File: src/rtl/pe_uno_seq.sv
// pe_uno_seq: drives one PE in unary mode through a Horner MAC chain.
// Per-op coefficient/length tables, one operand per request, valid/ready result.
module pe_uno_seq #(
    parameter int MUL_BW   = 16,
    parameter int ACC_BW   = 32,
    parameter int NUM_COEF = 8,
    localparam int IW      = $clog2(NUM_COEF)
) (
    input  logic              clk,
    input  logic              rst,
    input  logic              req_valid,
    output logic              req_ready,
    input  logic [1:0]        req_op,
    input  logic [MUL_BW-1:0] req_x,
    input  logic              cfg_we,
    input  logic              cfg_len,
    input  logic [1:0]        cfg_op,
    input  logic [IW-1:0]     cfg_idx,
    input  logic [MUL_BW-1:0] cfg_data,
    output logic              res_valid,
    input  logic              res_ready,
    output logic [ACC_BW-1:0] res_data,
    output logic              res_err,
    output logic [1:0]        pe_gemm_uno,
    output logic [ACC_BW-1:0] pe_mac_o,
    output logic [MUL_BW-1:0] pe_var_o,
    output logic [MUL_BW-1:0] pe_wc_o,
    input  logic [ACC_BW-1:0] pe_mac_i
);

    localparam logic [2:0] S_IDLE = 3'd0;
    localparam logic [2:0] S_LOAD = 3'd1;
    localparam logic [2:0] S_RUN  = 3'd2;
    localparam logic [2:0] S_CAPT = 3'd3;
    localparam logic [2:0] S_RESP = 3'd4;

    localparam logic [IW:0] LEN_MAX = (IW+1)'(NUM_COEF);
    localparam logic [IW:0] ONE     = (IW+1)'(1);
    localparam logic [IW:0] TWO     = (IW+1)'(2);

    logic [2:0]        state_q;
    logic [1:0]        op_q;
    logic [MUL_BW-1:0] x_q;
    logic [IW:0]       l_q;
    logic [IW:0]       r_q;

    // op 0 rows exist only so op_q/cfg_op index without offset
    logic [MUL_BW-1:0] coef_q [4][NUM_COEF];
    logic [IW:0]       len_q  [4];

    logic              accept;
    logic              cfg_ok;
    logic              idx_ok;
    logic [IW:0]       len_acc;
    logic              bad_req;
    logic [IW-1:0]     ld_idx;
    logic [IW-1:0]     run_idx;
    logic [IW-1:0]     seed_idx;

    assign req_ready = (state_q == S_IDLE);
    assign res_valid = (state_q == S_RESP);
    assign accept    = req_valid & req_ready;
    assign cfg_ok    = cfg_we && (state_q == S_IDLE) && (cfg_op != 2'b00);
    assign idx_ok    = (32'(cfg_idx) < 32'(NUM_COEF));

    // a length written on the accept edge is already the one the request uses
    assign len_acc = (cfg_ok && cfg_len && (cfg_op == req_op))
                   ? cfg_data[IW:0] : len_q[req_op];

    assign bad_req = (req_op == 2'b00) || (len_acc < TWO) || (len_acc > LEN_MAX);

    assign ld_idx   = IW'(l_q - TWO);
    assign run_idx  = IW'(l_q - TWO - r_q);
    assign seed_idx = IW'(l_q - ONE);

    // coefficient and length tables, writable only while idle
    always_ff @(posedge clk or posedge rst) begin
        if (rst) begin
            for (int o = 0; o < 4; o++) begin
                len_q[o] <= LEN_MAX;
                for (int k = 0; k < NUM_COEF; k++) begin
                    coef_q[o][k] <= '0;
                end
            end
        end else if (cfg_ok) begin
            if (cfg_len) begin
                len_q[cfg_op] <= cfg_data[IW:0];
            end else if (idx_ok) begin
                coef_q[cfg_op][cfg_idx] <= cfg_data;
            end
        end
    end

    // sequencer: accept, step the PE L-1 times, capture, hand off result
    always_ff @(posedge clk or posedge rst) begin
        if (rst) begin
            state_q  <= S_IDLE;
            op_q     <= 2'b00;
            x_q      <= '0;
            l_q      <= '0;
            r_q      <= '0;
            res_data <= '0;
            res_err  <= 1'b0;
        end else begin
            unique case (state_q)
                S_IDLE: begin
                    if (accept) begin
                        op_q <= req_op;
                        x_q  <= req_x;
                        l_q  <= len_acc;
                        r_q  <= ONE;
                        if (bad_req) begin
                            res_err  <= 1'b1;
                            res_data <= '0;
                            state_q  <= S_RESP;
                        end else begin
                            state_q  <= S_LOAD;
                        end
                    end
                end
                S_LOAD: state_q <= S_RUN;
                S_RUN: begin
                    if (r_q == l_q - ONE) begin
                        state_q <= S_CAPT;
                    end else begin
                        r_q <= r_q + ONE;
                    end
                end
                S_CAPT: begin
                    res_data <= pe_mac_i;
                    res_err  <= 1'b0;
                    state_q  <= S_RESP;
                end
                S_RESP: begin
                    if (res_ready) begin
                        state_q <= S_IDLE;
                    end
                end
                default: state_q <= S_IDLE;
            endcase
        end
    end

    // PE drive: mode, coefficient, operand and accumulator feedback per state
    always_comb begin
        pe_gemm_uno = 2'b00;
        pe_mac_o    = '0;
        pe_var_o    = '0;
        pe_wc_o     = '0;
        unique case (state_q)
            S_LOAD: begin
                pe_gemm_uno = op_q;
                pe_wc_o     = coef_q[op_q][ld_idx];
                pe_var_o    = x_q;
            end
            S_RUN: begin
                pe_gemm_uno = op_q;
                pe_var_o    = x_q;
                if (r_q == ONE) begin
                    pe_mac_o = {coef_q[op_q][seed_idx],
                                {(ACC_BW-MUL_BW){1'b0}}};
                end else begin
                    pe_mac_o = pe_mac_i;
                end
                if (r_q < l_q - ONE) begin
                    pe_wc_o = coef_q[op_q][run_idx];
                end
            end
            S_CAPT: pe_gemm_uno = op_q;
            default: ;
        endcase
    end

endmodule

File: config.mk
export PLATFORM = ihp-sg13g2
export DESIGN_NAME = pe_uno_seq
export DESIGN_NICKNAME = d
export VERILOG_FILES = /design/src/rtl/pe_uno_seq.sv
export SDC_FILE = /design/constraint.sdc
export NUM_CORES = 1
export LEC_CHECK = 0
export ABC_AREA = 1
export ABC_CLOCK_PERIOD_IN_PS = 14700
export BUFFER_PORTS_ARGS = -buffer_cell sg13g2_buf_1
export CAP_MARGIN = 20
export CORE_MARGIN = 20
export CORE_UTILIZATION = 45
export DETAILED_ROUTE_END_ITERATION = 10
export PLACE_DENSITY = 0.71
export SYNTH_ARGS = -nofsm -noshare
export SYNTH_HDL_FRONTEND = slang
export SYNTH_SLANG_ARGS = --single-unit
File: constraint.sdc
create_clock -name clk -period 14.7 [get_ports clk]
set_input_delay 2.94 -clock clk [delete_from_list [all_inputs] [get_ports clk]]
set_output_delay 2.94 -clock clk [all_outputs]
set_load 0.03 [all_outputs]
Word-level counts from Yosys, hierarchy flattened
Cells that the tools add are included.

storage, ports and cells
  register bits = 590
  bits of input ports = 77
  output and inout bits = 101
  word-level logic and storage cells = 145

operators by class
  add/sub/neg operators = 4
  order comparisons = 12
  equality and inequality tests = 12
  multiplexer cells = 44
  bitwise operators = 9
  reductions and logical operators = 21

operator list
  kind                                                                   count
  512-bit bitwise mux                                                    1
  128-bit 2-to-1 mux                                                     3
  128-bit binary-select mux with 2-bit select                            1
  128-bit demux with 2-bit select                                        1
  16-bit binary-select mux with 3-bit select                             3
  16-bit 2-to-1 mux                                                      9
  32-bit 2-to-1 mux                                                      4
  32-bit one-hot mux with 2 select lines                                 1
  16-bit demux with 3-bit select                                         1
  16-bit one-hot mux with 2 select lines                                 1
  4-bit 2-to-1 mux                                                       6
  16-bit bitwise mux                                                     1
  4-bit greater-or-equal comparator, second input constant               4
  3-bit NOT with 4-bit output                                            4
  3-bit one-hot mux with 5 select lines                                  1
  3-bit 2-to-1 mux                                                       4
  3-bit greater-or-equal comparator, second input constant               3
  2-bit NOT with 3-bit output                                            3
  3-bit AND reduction                                                    3
  4-bit binary-select mux with 2-bit select                              1
  4-bit demux with 2-bit select                                          1
  4-bit one-hot mux with 2 select lines                                  1
  3-bit by 2-bit equality test with 1-bit output, second input constant  2
  1-bit logical AND                                                      6
  other kinds (28)                                                       37

Depth between registers and ports, before layout
Gate-level depths: netlist of run 1.

  depth after elaboration = 12
  gate-level depth with buffers = 17
  mapped depth without buffers = 13

Worst setup path after synthesis of run 1
Ideal clock, no wire load.

  kind = input -> output
  from = in pe_mac_i[16]
  to = out pe_mac_o[16]
  arrival time = 3.218 ns
  required time = 11.760 ns
  path slack = 8.542 ns
  stages = 2
  path buffers = 0
  path through = o21ai_1 a21oi_1

between the ends
  cells in the longest elaborated chain, start to end = 2

RTL lines
  what               RTL line  RTL
  from (decl)        28        input logic [ACC_BW-1:0] pe_mac_i
  32-bit 2-to-1 mux  159       if (r_q == ONE) begin
  32-bit 2-to-1 mux  150       unique case (state_q)
  to (decl)          25        output logic [ACC_BW-1:0] pe_mac_o,

No other way between the ends.

Final worst setup path of run 1
Ends and elaborated chain as after synthesis.

==> results of run 1 <==
-- synth_stat cells --
cell / count / area [um2]
a21o_1: 4 / 50.8
nand3_1: 107 / 971
inv_4: 2 / 21.8
inv_2: 7 / 50.8
nand2_1: 707 / 5130
xor2_1: 4 / 58.1
a21oi_2: 1 / 14.5
nand3b_1: 2 / 25.4
mux2_1: 20 / 363
a22oi_1: 115 / 1250
nand2_2: 40 / 435
nor3_2: 2 / 32.7
a221oi_1: 15 / 218
nor2b_1: 24 / 218
buf_4: 65 / 943
nor3_1: 16 / 145
xnor2_1: 5 / 72.6
and3_1: 16 / 203
buf_2: 117 / 1060
a21oi_1: 206 / 1870
dfrbpq_1: 458 / 22400
nand2b_1: 71 / 644
nand2b_2: 1 / 14.5
nand4_1: 3 / 32.7
buf_1: 107 / 777
o21ai_1: 636 / 5770
nor2_1: 95 / 689
nor2b_2: 1 / 12.7
inv_1: 211 / 1150
nor4_1: 1 / 10.9
buf_16: 3 / 136
nor2_2: 5 / 54.4
buf_8: 9 / 212
and2_1: 9 / 81.6
-- kinds of logic after synthesis --
group           after synthesis  synth area share (%)
compound gates              977                  20.3
xor+xnor                      9                 0.289
buf+inv                     521                  9.64
flops                       458                  49.7
mux                          20                 0.804
simple gates               1100                  19.3
-- routing by layer --
metal | track usage [%] | up-vias
Metal1 | - | 11300
Metal2 | 25.6 | 10800
Metal3 | 18.9 | 867
Metal4 | 0.534 | 11
Metal5 | 0 | -
-- worst min-delay path by stage --
stage	from	to	slack [ns]	cells past startpoint
2_1_floorplan	coef_q[77]	coef_q[77]	0.27	2
3_3_place_gp	coef_q[28]	coef_q[28]	0.27	2
3_5_place_dp	coef_q[99]	coef_q[99]	0.28	2
4_1_cts	coef_q[99]	coef_q[99]	0.29	2
5_1_grt	coef_q[112]	coef_q[112]	0.29	2
6_report	coef_q[73]	coef_q[73]	0.28	2
-- power by group --
group,switching [uW],internal (uW)
clock,392,809
combinational,1200,479
sequential,86.0,2020
total,1670,3310
-- sequential cells by signal (all words and copies together) (netlist names) --
register  count
coef_q      384
op_q          2
len_q        12
x_q          16
state_q       3
res_data     32
r_q           4
l_q           4
res_err       1
-- cell usage in the layout, fill, tap and decap left out, types with 7 or more instances in the layout --
cell type / Yosys / final
nand2_1: 707 / 707
o21ai_1: 636 / 636
buf_1: 107 / 591
dfrbpq_1: 458 / 458
inv_1: 211 / 211
a21oi_1: 206 / 206
a22oi_1: 115 / 115
nand3_1: 107 / 107
nor2_1: 95 / 95
buf_16: 3 / 82
nand2b_1: 71 / 71
nand2_2: 40 / 40
nor2b_1: 24 / 24
mux2_1: 20 / 20
nor3_1: 16 / 16
and3_1: 16 / 16
a221oi_1: 15 / 15
and2_1: 9 / 9
inv_2: 7 / 7
-- cell type report --
type / instances / area [um2] / share of cell area, %
multi-input cells: 2106 / 18400 / 36.7
inverters: 220 / 1220 / 2.44
flip-flops and latches: 458 / 22400 / 44.8
clock buffers: 82 / 3720 / 7.43
diodes: 2 / 10.9 / 0.0218
repair buffers: 591 / 4290 / 8.57
-- critical path, delay by kind of cell --
kind / cells / cell delay (ns)
buf+inv: 2 / 0.30
compound gates: 2 / 0.28
-- stage by stage --
stage / setup WS, ns / instance area, um2 / utilization [%] / cells / hold slack [ns]
after floorplan: 3.86 / 45200 / - / 3085 / 0.265
after global placement: 8.23 / 46300 / 46.7 / 3375 / 0.275
after detailed placement: 8.24 / 46300 / 46.7 / 3375 / 0.279
after CTS: 8.24 / 50000 / 50.4 / 3457 / 0.286
after global routing: 8.21 / 50000 / 50.4 / 3457 / 0.294
final: 8.25 / 50000 / 50.4 / 3459 / 0.284
==> impl_results.md, run 1 <==
* Post-CTS Setup Inserts at 0
* Cell area power density at between 90 and 100 nW/um2
* Metal4 WL post-DR at just under 7000 um
* Avg Cell Area, Syn at between 10 and 15 um2
* Worst-Skew Late Latency at approximately 0.33 ns
* Initial Util at a little under half
* GRT Residual Overflow at 0
* TritonCTS clock tree: built
* RSZ-0062 raised after global routing: false
* Core area at between 90000 and 100000 um2
* Final wirelength at between 100000 and 150000 um
* Hold-fix buffers at CTS at 0
* Clock sinks at about 460
* CP endpoint kind: primary output
* Synth warn at 1
* # IOs at about 180
* Via/cell ratio at between 6 and 7
* Die Width at between 300 and 400 um
* Area growth syn-to-layout at 10.8%
* Max Cap Viol at 0
* Hpwl dp at between 80000 and 90000 um
* R2R Path End: res_data[17]
* Total power at around 5000 uW
* Worst path arrival time at 3.51 ns
* R2R cell count at 16
* Via Count at ~23000
* Final Hold Vio Count at 0
* PortBufs at 177
* Well Taps at 0
* Post-route minimum period at approximately 6.5 ns
* Failing checks: max-fanout violations
* Max layer used: Metal5
* CP startpoint kind: primary input
* Max-fanout violation count at 1
* Maximum VDD drop at approximately 0.0027 V
* Worst setup path endpoint: pe_mac_o[16]
* Share of post-route cells with drive strength above 1 at 4.08%
* Metal2 wire length at 51300 um
* CP max stage delay at ~0.2 ns
* CTS Buf Count at 75
* Metal3 routed WL at 52600 um
* Worst setup startpoint: pe_mac_i[16]
* Number of synthesized register bits at about 460
* Synthesized Nets at about 3200
* Sequential fraction of the synthesis area at roughly half
* Worst min path class: flip-flop to flip-flop
* Crit path kind: primary input to primary output
* Crit-path max FO at 2
* Crit path top cell by count: buf_1
* Clk buf depth at 3
* Worst reg-to-reg setup slack at approximately 12 ns
* DRT iter0 DRCs at roughly 1600
* RD Place Congestion at 0.526
* Relative slew slack at a little over 80%
* Static Leak at roughly 3.4 uW
* Antenna-violating nets left at 0
* Slowest CP cell: buf_1
* Count of final max-slew check failures at 0
* Crit share post-route at between 40 and 50%
* Worst EP required at about 12 ns
* Total track usage at roughly 11%
* Routed len/inst at between 30 and 40 um
* DR pass1 iterations at 5
* Post_cts resized at 0
* Fillers at between 5000 and 6000
* Max frequency at about 160 MHz
* First-pass GRT wire length at ~160000 um
* CTS H-tree lvls at 4
* Drt drc at 0
* Worst-Margin Slew at 0.484 ns
* Clock Skew at 0.0124 ns
* CTS root buffer: buf_16
* Mapped Cells at 3085
* Initial antenna violation count at 0
* Final setup viols at 0
* Status: finished, violations left
* Die H at around 360 um
* Clock Pin Slew Worst Setup and Hold Paths at ~0.020 ns
* Largest net degree at the start of global routing at 17
* Nets@finish at 3529
* Distinct cells, synth at 34
* Setup_tns at 0 ns
* Num rows at 83
* Critical R2R Launch: state_q[2]
* Die area at around 130000 um2
* Vias in the first global route at approximately 22000
* CP cell instances: buf_1 -> o21ai_1 -> a21oi_1 -> buf_1
* Syn Std Cell Area at ~45000 um2
(Power assumes the default switching activity.)
==> run 2, diff against run 1 <==
--- a/config.mk
+++ b/config.mk
@@ -6,13 +6,13 @@
 export NUM_CORES = 1
 export LEC_CHECK = 0
 export ABC_AREA = 1
-export ABC_CLOCK_PERIOD_IN_PS = 14700
+export ABC_CLOCK_PERIOD_IN_PS = 5400
 export BUFFER_PORTS_ARGS = -buffer_cell sg13g2_buf_1
 export CAP_MARGIN = 20
 export CORE_MARGIN = 20
 export CORE_UTILIZATION = 45
 export DETAILED_ROUTE_END_ITERATION = 10
-export PLACE_DENSITY = 0.71
+export PLACE_DENSITY = 0.73
 export SYNTH_ARGS = -nofsm -noshare
 export SYNTH_HDL_FRONTEND = slang
 export SYNTH_SLANG_ARGS = --single-unit
==> constraint.sdc (replaced) <==
create_clock -name clk -period 5.4 [get_ports clk]
set_input_delay 1.08 -clock clk [delete_from_list [all_inputs] [get_ports clk]]
set_output_delay 1.08 -clock clk [all_outputs]
set_load 0.03 [all_outputs]
==> impl_results.md, run 2 (synthesis gave the netlist of run 1 again) <==
* Status: finished, violations left
* Failing checks: max-fanout violations
* Metal2 wire length at approximately 53000 um
* RSZ-0062 raised after global routing: false
* Vias in the first global route at 22600
* DR pass1 iterations at 5
* Comb power frac at between 30% and 40%
* CP startpoint kind: flip-flop
* WHS Endpoint: coef_q[167]
* PortBufs at 177
* Share of post-route cells with drive strength above 1 at under 10%
* Largest net degree at the start of global routing at 17
* Worst path arrival time at 3.02 ns
* Worst-Margin Slew at between 0.6 and 0.7 ns
* Static Leak at around 3.4 uW
* CTS Buf Count at between 70 and 80
* Setup_tns at 0 ns
* Critical R2R Launch: state_q[2]
* Total power at roughly 14000 uW
* Die H at roughly 360 um
* Hold-fix buffers at CTS at 0
* Hpwl dp at ~89000 um
* CP max stage delay at about 0.25 ns
* CTS root buffer: buf_16
* HP Start: coef_q[167]
* Crit share post-route at about three quarters
* Worst min path class: flip-flop to flip-flop
* Clock power frac at between 20% and 30%
* CTS H-tree lvls at 4
* Initial Util at about 46%
* Commonest cells after routing, fill and taps aside: nand2_1, o21ai_1, buf_1
* Sw Share at 33.9%
* Routed len/inst at between 30 and 40 um
* Largest regs: coef_q x384, res_data x32, x_q x16
* Hold Path Stages at 2
* Total track usage at a little under an eighth
* Via Count at ~24000
* Flop pwr share at approximately two fifths
* Post-route minimum period at ~4.1 ns
* Clock Skew at between 0.009 and 0.01 ns
* Metal3 routed WL at roughly 54000 um
* Core area at roughly 99000 um2
* Crit path kind: flip-flop to primary output
* R2R cell count at 9
* Clock Pin Slew Worst Setup and Hold Paths at 0.03 ns
* Post_cts resized at 0
* Final design utilization at about half
* R2R Path End: coef_q[17]
* Maximum VDD drop at between 0.005 and 0.006 V
* Cell area power density at between 200 and 300 nW/um2
* CP cell instances: nor2_2 -> inv_4 -> nand2_1 -> nand2_2 -> buf_1 -> buf_1 -> nor2_2 -> nor2_1 -> nor2b_2 -> and2_1 -> nor3_2 -> buf_1 -> buf_1 -> nand3_1 -> nand2_1 -> buf_1
* Drt drc at 0
* TritonCTS clock tree: built
* Antenna-violating nets left at 0
* Reg with most FFs: coef_q
* Final wirelength at between 100000 and 150000 um
* Area of the multi-input gates at approximately 18000 um2
* Final setup viols at 0
* Pint at approximately 9000 uW
* Relative slew slack at approximately 74%
* Net Sw Power at 4630 uW
* Num rows at just over 80
* Die area at between 100000 and 150000 um2
* Reg area at approximately 22000 um2
* Max-fanout violation count at 1
* Well Taps at 0
* Die Width at ~360 um
* Worst-Skew Late Latency at around 0.32 ns
* Worst reg-to-reg setup slack at approximately 3.2 ns
* Inserted Diodes at 0
* Post-CTS Setup Inserts at 0
* Worst EP required at between 4 and 5 ns
* Max frequency at ~240 MHz
* First-pass GRT wire length at between 150000 and 200000 um
* RD Place Congestion at ~0.55
* CP endpoint kind: primary output
* Metal4 WL post-DR at 7040 um
* Nets@finish at roughly 3500
* Slowest CP cell: dfrbpq_1
* Crit-path max FO at 8
* Area growth syn-to-layout at 10.8%
* Initial antenna violation count at 0
* DRT iter0 DRCs at between 1500 and 2000
* Via/cell ratio at a little under 7
* Final Hold Vio Count at 0
* Max FFs per register at around 380
* Crit path top cell by count: buf_1
* Max Cap Viol at 0
* # IOs at between 150 and 200
* Commonest non-fill, non-tap cell in the layout: nand2_1
* Clk buf depth at 3
* Clock sinks at 458
* Fillers at between 5000 and 6000
* Count of final max-slew check failures at 0
* GRT Residual Overflow at 0
==> run 2: changes by cell type in the layout (fill, tap and decap cells not counted) <==
cell | before | now
antennanp | 2 | 0
buf_2 | 0 | 1
inv_1 | 211 | 210
inv_2 | 7 | 8
==> run 2: how the worst max path moves through the flow <==
stage                 endpoint  cells past startpoint    from  slack (ns)
finish              pe_wc_o[6]                     16  l_q[1]        1.30
floorplan            coef_q[0]                      1     rst        0.24
global placement    pe_wc_o[6]                     16  l_q[1]        1.85
global route        pe_wc_o[6]                     16  l_q[1]        1.14
CTS                 pe_wc_o[6]                     16  l_q[1]        1.36
detailed placement  pe_wc_o[6]                     16  l_q[1]        1.75
==> run 2: worst max-delay path, delay by kind of cell, from the launching register on <==
kind                   cells  cell delay [ns]
buffers and inverters      6             1.12
DFF                        1             0.25
and+or+nand+nor           10             1.33
==> run 2: layout make-up <==
| type | instances | share of cell area [%] |
|---|---|---|
| sequential | 458 | 44.8 |
| inverter | 220 | 2.44 |
| clock buffer | 82 | 7.43 |
| timing repair buffer | 592 | 8.59 |
| multi-input combinational | 2106 | 36.7 |
==> run 2: per-layer routing <==
| layer | part of all wire (%) | GRT usage [%] |
|---|---|---|
| Metal4 | 6.2 | 0.297 |
| Metal3 | 47 | 19.3 |
| Metal2 | 46 | 26.6 |
| Metal5 | 0.54 | 0.123 |
==> run 2: metrics by stage <==
stage / instance area [um2] / setup WS (ns) / cells / hold slack, ns
global route: 50000 / 1.14 / 3458 / 0.295
global placement: 46300 / 1.85 / 3376 / 0.275
CTS: 50000 / 1.36 / 3458 / 0.287
finish: 50000 / 1.30 / 3458 / 0.283
detailed placement: 46300 / 1.75 / 3376 / 0.279
floorplan: 45200 / 0.238 / 3085 / 0.265
==> run 2: power groups by stage <==
| stage | Combinational, uW | Clock (uW) | Sequential (uW) |
|---|---|---|---|
| after floorplan | 3050 | 0 | 5830 |
| after global placement | 4430 | 0 | 5740 |
| after detailed placement | 4460 | 0 | 5750 |
| after CTS | 4480 | 3280 | 5720 |
| after global routing | 4990 | 3400 | 5760 |
| final | 4620 | 3280 | 5720 |
==> run 3, diff against run 2 <==
==> config.mk (replaced) <==
export PLATFORM = ihp-sg13g2
export DESIGN_NAME = pe_uno_seq
export DESIGN_NICKNAME = d
export VERILOG_FILES = /design/src/rtl/pe_uno_seq.sv
export SDC_FILE = /design/constraint.sdc
export NUM_CORES = 1
export LEC_CHECK = 0
export ABC_AREA = 0
export ABC_CLOCK_PERIOD_IN_PS = 4000
export BUFFER_PORTS_ARGS = -buffer_cell sg13g2_buf_1
export CAP_MARGIN = 20
export CORE_MARGIN = 20
export CORE_UTILIZATION = 45
export DETAILED_ROUTE_END_ITERATION = 10
export PLACE_DENSITY = 0.71
export SYNTH_ARGS = -nofsm -noshare
export SYNTH_HDL_FRONTEND = slang
export SYNTH_SLANG_ARGS = --single-unit
==> constraint.sdc (replaced) <==
create_clock -name clk -period 4 [get_ports clk]
set_input_delay 0.8 -clock clk [delete_from_list [all_inputs] [get_ports clk]]
set_output_delay 0.8 -clock clk [all_outputs]
set_load 0.03 [all_outputs]
==> impl_results.md, run 3 <==
* Status: finished, violations left
* Failing checks: max-fanout violations
* Worst-Skew Late Latency at roughly 0.32 ns
* TritonCTS clock tree: built
* Worst setup path endpoint: pe_wc_o[6]
* Max-fanout violation count at 1
* Syn Std Cell Area at 44600 um2
* Static Leak at 3.38 uW
* Core area at 97500 um2
* Ranking of synthesized cells by area: dfrbpq_1, mux2_1, mux4_1
* Fin cells at 2354
* Clock Skew at between 0.007 and 0.008 ns
* Via Count at ~17000
* Well Taps at 0
* Clk buf depth at 3
* Crit path kind: flip-flop to primary output
* Commonest non-fill, non-tap cell in the layout: mux2_1
* Worst min path class: flip-flop to flip-flop
* Hpwl dp at around 72000 um
* Worst path arrival time at around 2.8 ns
* R2R cell count at 6
* Relative slew slack at about two thirds
* Mapped Cells at 2010
* Final setup viols at 0
* Share of post-route cells with drive strength above 1 at under 10%
* Worst EP required at between 3 and 4 ns
* Total track usage at 9.21%
* Distinct cells, synth at 35
* Initial antenna violation count at 0
* CP endpoint kind: primary output
* Initial Util at between 40% and 50%
* Fillers at roughly 5000
* RSZ-0062 raised after global routing: false
* Inserted Diodes at 0
* Crit path top cell by count: buf_1
* Post_cts resized at 0
* Sequential fraction of the synthesis area at between 50% and 60%
* Share of Yosys cell area claimed by the top area cell type at between 50 and 60%
* Reg with most FFs: coef_q
* DRT iter0 DRCs at around 940
* PortBufs at 177
* Crit share post-route at approximately nine tenths
* Dpl cells at between 2000 and 2500
* First-pass GRT wire length at 139000 um
* Post-route minimum period at ~3.6 ns
* CTS root buffer: buf_16
* Vias in the first global route at roughly 18000
* Commonest cells after routing, fill and taps aside: mux2_1, buf_1, dfrbpq_1
* Dominant cell type by area after synthesis: dfrbpq_1
* Drt drc at 0
* Number of synthesized register bits at ~460
* Maximum VDD drop at 0.00631 V
* Antenna-violating nets left at 0
* Largest regs: coef_q x384, res_data x32, x_q x16
* Worst-Margin Slew at 0.823 ns
* Most common cell in the netlist: mux2_1
* Max FFs per register at about 380
* Routed len/inst at about 39 um
* Die Width at ~350 um
* Setup_tns at 0 ns
* Cell area power density at about 360 nW/um2
* CTS H-tree lvls at 4
* Count of final max-slew check failures at 0
* DR pass1 iterations at 4
* Worst setup startpoint: r_q[1]
* Critical R2R Launch: state_q[2]
* Avg Cell Area, Syn at ~22 um2
* Clock Pin Slew Worst Setup and Hold Paths at approximately 0.020 ns
* Crit-path max FO at 8
* Synth warn at 1
* Top cells by count, synth: mux2_1, dfrbpq_1, a22oi_1, buf_1, nand2_1
* Die area at about 130000 um2
* Largest net degree at the start of global routing at 17
* Via/cell ratio at approximately 7.4
* Metal3 routed WL at 45900 um
* Metal2 wire length at between 40000 and 50000 um
* Die H at between 300 and 400 um
* Worst reg-to-reg setup slack at 1.70 ns
* Top FF cell, synth: dfrbpq_1
* Slowest CP cell: xnor2_1
* Post-CTS Setup Inserts at 0
* Metal4 WL post-DR at about 2300 um
* Nets@finish at about 2400
* CP cell instances: buf_1 -> xor2_1 -> xnor2_1 -> buf_1 -> mux4_1 -> nand2_1 -> nand3_1 -> o21ai_1 -> buf_1
* Num rows at 82
* Max Cap Viol at 0
* GRT Residual Overflow at 0
* Area growth syn-to-layout at 10.2%
* Final wirelength at between 90000 and 100000 um
* CP startpoint kind: flip-flop
* RD Place Congestion at a little under 0.6
* Final Hold Vio Count at 0
* CTS Buf Count at 75
* Hold-fix buffers at CTS at 0
* Clock sinks at roughly 460
* # IOs at 178
* Synthesized Nets at between 2000 and 2500
* CP max stage delay at 0.70 ns
* R2R Path End: coef_q[21]
* Max frequency at 276 MHz
[run 3: stage by stage]
stage          cell area (um2)  setup slack, ns  total power [uW]  util, %  hold slack, ns
2_1_floorplan            44600             1.02             12200        -           0.262
6_report                 49200            0.380             17700     50.5           0.279
3_3_place_gp             45500            0.852             13200     46.7           0.273
3_5_place_dp             45500            0.738             13300     46.7           0.276
5_1_grt                  49200            0.156             18300     50.5           0.303
4_1_cts                  49200            0.373             17700     50.5           0.283
[run 3: worst min path at each step]
stage                     cells past startpoint    endpoint  startpoint
after global routing                          2  coef_q[67]  coef_q[67]
after floorplan                               2    len_q[7]    len_q[7]
after global placement                        2  coef_q[67]  coef_q[67]
after detailed placement                      2  coef_q[67]  coef_q[67]
after CTS                                     2  coef_q[67]  coef_q[67]
final                                         2  coef_q[67]  coef_q[67]
[run 3: final cells by class]
class	count	area [um2]	share of cell area [%]
sequential	458	22400	45.6
timing repair buffer	510	3710	7.55
clock buffer	82	3720	7.56
inverter	11	67.1	0.136
multi-input combinational	1293	19300	39.1
[run 3: cell families after synthesis]
group           after synthesis  synth area share, %
buf+inv                     259                 6.56
simple gates                304                 5.92
xor+xnor                     11                0.358
flops                       458                 50.3
compound gates              358                 8.39
mux                         620                 28.5
[run 3: worst max-delay path: cells and delay by family (launching register included)]
family / cells / cell delay, ns
flip-flops: 1 / 0.22
buffers and inverters: 3 / 0.79
multiplexers: 1 / 0.31
XOR/XNOR: 2 / 0.93
AND/OR/NAND/NOR: 2 / 0.13
AO/OA/AOI/OAI: 1 / 0.11
[run 3: power by group]
group | switching [uW] | internal [uW]
Combinational | 2670 | 2630
Sequential | 386 | 7630
Clock | 1390 | 2970
Total | 4450 | 13200
[run 3: metal layers]
metal   track usage [%]  share of wire (%)  up-vias
Metal3             16.3                 50      411
Metal4           0.0366                2.5       30
Metal5                0               0.23        -
Metal2             20.9                 47     8441
Metal1                -                  -     8474
